File: src/rtl/noc_apb_pkg.sv
// Shared types and widths for the NOC-to-APB master ports.
// States and response codes are visible to checkers through the top's debug port.
package noc_apb_pkg;
   localparam int APB_AW = 32;
   localparam int APB_DW = 32;
   localparam int APB_SW = APB_DW / 8;

   typedef enum logic [1:0] {
      IDLE   = 2'd0,
      SETUP  = 2'd1,
      ACCESS = 2'd2,
      RESP   = 2'd3
   } apb_state_e;

   typedef enum logic [1:0] {
      OK      = 2'b00,
      SLVERR  = 2'b01,
      TIMEOUT = 2'b10
   } apb_rsp_e;
endpackage

File: src/rtl/noc_apb_timeout_cnt.sv
// Access-phase watchdog: clear/enable counter that saturates instead of wrapping.
// expired flags the last permitted wait cycle; TIMEOUT_CYCLES = 0 never expires.
module noc_apb_timeout_cnt #(
   parameter int TIMEOUT_CYCLES = 256,
   parameter int CNT_W          = 16
) (
   input  logic clk,
   input  logic rst,
   input  logic clr,
   input  logic en,
   output logic expired
);
   localparam logic [CNT_W-1:0] LAST = CNT_W'((TIMEOUT_CYCLES > 0) ? TIMEOUT_CYCLES - 1 : 0);

   logic [CNT_W-1:0] count_q;

   always_ff @(posedge clk or posedge rst) begin
      if (rst) begin
         count_q <= '0;
      end else if (clr) begin
         count_q <= '0;
      end else if (en && (count_q != '1)) begin
         count_q <= count_q + CNT_W'(1);
      end
   end

   assign expired = (TIMEOUT_CYCLES != 0) && (count_q == LAST);
endmodule

File: src/rtl/noc_apb_s4_master.sv
// APB4 master for NOC slave 4: one request in, one APB transfer, one response out.
// Every output comes straight from a flop; control flops are loaded from the next state.
module noc_apb_s4_master
   import noc_apb_pkg::*;
#(
   parameter int TIMEOUT_CYCLES = 256,
   parameter int CNT_W          = 16
) (
   input  logic              ACLK,
   input  logic              ASW_RESET,
   input  logic              REQ_VALID,
   output logic              REQ_READY,
   input  logic              REQ_WRITE,
   input  logic [APB_AW-1:0] REQ_ADDR,
   input  logic [APB_DW-1:0] REQ_WDATA,
   input  logic [APB_SW-1:0] REQ_STRB,
   output logic              RSP_VALID,
   input  logic              RSP_READY,
   output logic [APB_DW-1:0] RSP_RDATA,
   output logic [1:0]        RSP_ERR,
   output logic              S4_PSEL,
   output logic              S4_PENABLE,
   output logic              S4_PWRITE,
   output logic [APB_AW-1:0] S4_PADDR,
   output logic [APB_DW-1:0] S4_PDATA,
   output logic [APB_SW-1:0] S4_PSTRB,
   input  logic [APB_DW-1:0] S4_PRDATA,
   input  logic              S4_PREADY,
   input  logic              S4_PSLVERR,
   output apb_state_e        dbg_state
);
   // Handshakes: a transfer happens on the edge where valid && ready are both high;
   // the sender holds valid and payload stable until then, ready never depends on valid.

   apb_state_e        state_q, state_d;
   logic              req_ready_q, rsp_valid_q, psel_q, penable_q, pwrite_q;
   logic [APB_AW-1:0] paddr_q;
   logic [APB_DW-1:0] pdata_q, rsp_rdata_q;
   logic [APB_SW-1:0] pstrb_q;
   apb_rsp_e          rsp_err_q;
   logic              req_fire, capture, expired;

   noc_apb_timeout_cnt #(
      .TIMEOUT_CYCLES (TIMEOUT_CYCLES),
      .CNT_W          (CNT_W)
   ) u_timeout (
      .clk     (ACLK),
      .rst     (ASW_RESET),
      .clr     (state_q == SETUP),
      .en      ((state_q == ACCESS) && !S4_PREADY),
      .expired (expired)
   );

   assign req_fire = REQ_VALID && req_ready_q;
   assign capture  = (state_q == ACCESS) && (state_d == RESP);

   always_comb begin
      state_d = state_q;
      case (state_q)
         IDLE:    if (req_fire) state_d = SETUP;
         SETUP:   state_d = ACCESS;
         // PREADY is checked first so a ready slave beats the watchdog in the same cycle
         ACCESS:  if (S4_PREADY || expired) state_d = RESP;
         RESP:    if (RSP_READY) state_d = IDLE;
         default: state_d = IDLE;
      endcase
   end

   always_ff @(posedge ACLK or posedge ASW_RESET) begin
      if (ASW_RESET) begin
         state_q     <= IDLE;
         req_ready_q <= 1'b0;
         psel_q      <= 1'b0;
         penable_q   <= 1'b0;
         rsp_valid_q <= 1'b0;
      end else begin
         state_q     <= state_d;
         req_ready_q <= (state_d == IDLE);
         psel_q      <= (state_d == SETUP) || (state_d == ACCESS);
         penable_q   <= (state_d == ACCESS);
         rsp_valid_q <= (state_d == RESP);
      end
   end

   always_ff @(posedge ACLK or posedge ASW_RESET) begin
      if (ASW_RESET) begin
         pwrite_q <= 1'b0;
         paddr_q  <= '0;
         pdata_q  <= '0;
         pstrb_q  <= '0;
      end else if (req_fire) begin
         pwrite_q <= REQ_WRITE;
         paddr_q  <= REQ_ADDR;
         pdata_q  <= REQ_WDATA;
         pstrb_q  <= REQ_WRITE ? REQ_STRB : '0;
      end
   end

   // Without PREADY at the exit edge the only way out of ACCESS was the watchdog.
   always_ff @(posedge ACLK or posedge ASW_RESET) begin
      if (ASW_RESET) begin
         rsp_err_q   <= OK;
         rsp_rdata_q <= '0;
      end else if (capture) begin
         if (S4_PREADY) begin
            rsp_err_q   <= S4_PSLVERR ? SLVERR : OK;
            rsp_rdata_q <= (!pwrite_q && !S4_PSLVERR) ? S4_PRDATA : '0;
         end else begin
            rsp_err_q   <= TIMEOUT;
            rsp_rdata_q <= '0;
         end
      end
   end

   assign REQ_READY  = req_ready_q;
   assign RSP_VALID  = rsp_valid_q;
   assign RSP_RDATA  = rsp_rdata_q;
   assign RSP_ERR    = rsp_err_q;
   assign S4_PSEL    = psel_q;
   assign S4_PENABLE = penable_q;
   assign S4_PWRITE  = pwrite_q;
   assign S4_PADDR   = paddr_q;
   assign S4_PDATA   = pdata_q;
   assign S4_PSTRB   = pstrb_q;
   assign dbg_state  = state_q;
endmodule
File: config.mk
export PLATFORM = ihp-sg13g2
export DESIGN_NAME = noc_apb_s4_master
export DESIGN_NICKNAME = d
export VERILOG_FILES = /design/src/rtl/noc_apb_pkg.sv /design/src/rtl/noc_apb_timeout_cnt.sv /design/src/rtl/noc_apb_s4_master.sv
export SDC_FILE = /design/constraint.sdc
export NUM_CORES = 1
export LEC_CHECK = 0
export BUFFER_PORTS_ARGS = -buffer_cell sg13g2_buf_2
export CELL_PAD_IN_SITES_DETAIL_PLACEMENT = 0
export CELL_PAD_IN_SITES_GLOBAL_PLACEMENT = 2
export CORE_ASPECT_RATIO = 1.1
export CORE_UTILIZATION = 30
export CTS_BUF_LIST = sg13g2_buf_8
export CTS_CLUSTER_SIZE = 7
export DETAILED_ROUTE_END_ITERATION = 10
export PLACE_DENSITY_LB_ADDON = 0.25
export REMOVE_ABC_BUFFERS = 1
export SETUP_SLACK_MARGIN = 0.5
export SYNTH_ARGS = -nofsm -noshare
export SYNTH_HDL_FRONTEND = slang
export SYNTH_SLANG_ARGS = --single-unit
File: constraint.sdc
create_clock -name ACLK -period 3.3 [get_ports ACLK]
set_clock_uncertainty 0.15 [all_clocks]
set_input_delay 0.99 -clock ACLK [delete_from_list [all_inputs] [get_ports ACLK]]
set_output_delay 0.99 -clock ACLK [all_outputs]
set_load 0.05 [all_outputs]
==> qor_table.md <==
| Result | This run | Unit |
| --- | --- | --- |
| Count of buffers inserted at the top-level ports | 215 | - |
| Average footprint of a synthesized cell | 23.1 | um2 |
| Setup slack of the worst register-to-register path | 1.63 | ns |
| Chip height | 224 | um |
| Vias per inst | 5.79 | - |
| RSZ-0062 raised after global routing | false | - |
| Highest Clock Rate | 0.485 | GHz |
| I/O pins | 216 | - |
| Clk Tree Root Cell | sg13g2_buf_8 | - |
| Commonest non-fill, non-tap cell in the layout | sg13g2_buf_2 | - |
| Largest net degree at the start of global routing | 17 | - |
| Cells resized by post-CTS repair | 0 | - |
| Setup repair bufs after CTS | 0 | - |
| Syn-to-layout area delta | 31.9 | % |
| Crit Path Max Fanout | 8 | - |
| GRT overflow | 0 | - |
| Hold WC Path Type | reg2reg | - |
| Most frequent cells in the layout | sg13g2_buf_2, sg13g2_dfrbpq_1, sg13g2_mux2_1 | - |
| Total Die Area | 0.0463 | mm2 |
| Static leakage power | 1280 | nW |
| TNS Setup | 0 | ns |
| Effective utilization at floorplan | 30.7 | % |
| Post-CTS clock slew at the launch and capture registers of the worst setup and hold paths | 0.02 | ns |
| Pwr Total | 7.10 | mW |
| P per Cell Area | 553 | mW/mm2 |
| Setup CP Type | in2reg | - |
| First-pass iteration count of the detailed router | 4 | - |
| Post-Syn Area | 0.00973 | mm2 |
| Detailed router's first-iteration violation count | 91 | - |
| Row cnt | 49 | - |
| CTS H-tree depth | 5 | - |
| Transition time at the pin with the least slew margin | 0.500 | ns |
| Worst flop-to-flop path endpoint | RSP_RDATA[18] | - |
| Gate count of the mapped netlist | 421 | - |
| Sink count of the clock tree | 125 | - |
| Routed wire length | 22500 | um |
| Min Tclk post-route | 2.06 | ns |
| Final slew viol count | 0 | - |
| Worst reg-to-reg path cell count | 6 | - |
| Count of cell types in the netlist | 27 | - |
| Peak VDD IR | 0.00385 | V |
| Count of unresolved DRC violations after routing | 0 | - |
| Via count of the first global-routing pass | 4561 | - |
| Flop and latch count out of synthesis | 125 | - |
| Result of the run | finished with violations | - |
| Initial antenna violation count | 0 | - |
| Area after DPL | 0.0117 | mm2 |
| Clk Latency, worst-skew pair | 0.30 | ns |
| Fin area | 0.0128 | mm2 |
| Sequential area share after synthesis | 62.9 | % |
| Post-CTS Hold Buffers | 0 | - |
| Via Count | 4085 | - |
| Critical path capture point type | flip-flop | - |
| Worst path arrival time | 2.09 | ns |
| Aggregate global-route resource usage | 6.39 | % |
| Worst EP required | 3.33 | ns |
| Hold Slack | 0.131 | ns |
| Origin of the worst setup path | S4_PREADY | - |
| Number of clock buffers inserted by TritonCTS | 49 | - |
| Core Box Area | 0.0317 | mm2 |
| Finish-stage setup viols | 0 | - |
| Hold Fails Final Rpt | 0 | - |
| Violated checks | max-fanout violations | - |
| Startpoint type of the worst setup path | primary input | - |
| Clock buffer depth | 3 | - |
| Relative slew slack | 80.1 | % |
| Beginning of the worst register-to-register path | dbg_state[1] | - |
| TAP cells | 0 | - |
| Max-fanout violation count | 1 | - |
| Fraction of layout cells with a size suffix above 1 | 38.3 | % |
| Share of the cycle needed by the critical path after routing | 62.4 | % |
| Wirelength per Cell | 31.8 | um |
| Number of maximum-capacitance constraint violations | 0 | - |
| Sum of net half-perimeters after detailed placement | 17900 | um |
| Inserted Diodes | 0 | - |
| Final nets | 811 | - |
| TritonCTS clock tree | done | - |
| Critical path endpoint | RSP_RDATA[9] | - |
| X dimension of the die | 207 | um |
| Count of synthesis-stage warnings from yosys | 1 | - |
| Final weighted congestion of routability-driven global placement | 0.538 | - |
| Post-route antenna net violation count | 0 | - |
| Global-route wire length before repair | 33400 | um |
## cell type report
type	count	area, um2
inverters	15	81.6
clock inverters	3	16.3
flip-flops and latches	125	6120
clock buffers	49	1160
repair buffers	262	2300
fillers	1917	18900
multi-input cells	251	3170
## registers in the layout, indices dropped and copies added, names as in the netlist
| register | flops |
|---|---|
| S4_PSEL | 1 |
| S4_PADDR | 32 |
| REQ_READY | 1 |
| S4_PSTRB | 4 |
| u_timeout.count_q | 16 |
| dbg_state | 2 |
| S4_PDATA | 32 |
| RSP_ERR | 2 |
| RSP_VALID | 1 |
| S4_PENABLE | 1 |
| RSP_RDATA | 32 |
| S4_PWRITE | 1 |
## worst min-delay path by stage
stage                                from               endpoint  slack, ns  cells after the start
floorplan           u_timeout.count_q[15]  u_timeout.count_q[15]       0.13                      2
global placement              S4_PSTRB[3]            S4_PSTRB[3]       0.12                      2
detailed placement            S4_PSTRB[3]            S4_PSTRB[3]       0.13                      2
CTS                           S4_PSTRB[3]            S4_PSTRB[3]       0.13                      2
global route                  S4_PSTRB[3]            S4_PSTRB[3]       0.15                      2
finish                        S4_PSTRB[2]            S4_PSTRB[2]       0.13                      2
## worst max-delay path: stages
cell           delay [ns]
sg13g2_buf_2         0.09
sg13g2_inv_1         0.12
sg13g2_nor4_2        0.46
sg13g2_buf_1         0.24
sg13g2_and2_1        0.12
sg13g2_a21o_1        0.07
## stage by stage
stage               worst slack, ns  instances  util (%)
floorplan                    -0.187        391         -
global placement              0.957        653      36.8
detailed placement            0.897        653      36.8
CTS                            1.22        705      40.5
global route                   1.14        705      40.5
finish                         1.24        705      40.5
## cells in the mapped netlist
master             n  area share [%]
sg13g2_buf_4       5            0.75
sg13g2_buf_8       6             1.5
sg13g2_nand3_1    10            0.93
sg13g2_o21ai_1    18             1.7
sg13g2_and3_1      3            0.39
sg13g2_dfrbpq_1  125              63
sg13g2_nand3b_1    2            0.26
sg13g2_nor2b_1     4            0.37
sg13g2_nor4_1      4            0.45
sg13g2_nand2b_2    1            0.15
sg13g2_nor3_1      2            0.19
sg13g2_nand2b_1    1           0.093
sg13g2_a21o_1     34             4.4
sg13g2_nor2_1      4            0.30
sg13g2_and2_1     48             4.5
sg13g2_inv_1      15            0.84
sg13g2_buf_1      14             1.0
sg13g2_nand4_1     8            0.89
sg13g2_or2_1       2            0.19
sg13g2_nand2_1    17             1.3
sg13g2_a21oi_1     7            0.65
sg13g2_nor4_2      2            0.45
sg13g2_or3_1       1            0.13
sg13g2_buf_2       5            0.47
sg13g2_and4_1      5            0.75
sg13g2_a221oi_1    1            0.15
sg13g2_mux2_1     77              14
## power breakdown
part,internal [mW],switching [mW]
Sequential,2.97,0.231
Combinational,0.767,1.54
Clock,1.09,0.500
## routing by layer
layer	track usage [%]	wire, um	vias up	part of all wire [%]
Metal1	-	-	2135	-
Metal4	0	239	0	1.1
Metal2	14.4	11000	1913	49
Metal5	0	0	-	0
Metal3	11.4	11200	37	50
## logic make-up (layout without fill, tap and decap cells)
| group | Yosys count | in the layout | share of synthesized area (%) |
|---|---|---|---|
| compound gates | 60 | 60 | 6.92 |
| flops | 125 | 125 | 62.9 |
| buf+inv | 45 | 329 | 4.55 |
| simple gates | 114 | 114 | 11.3 |
| mux | 77 | 77 | 14.4 |
(Power assumes the default switching activity.)
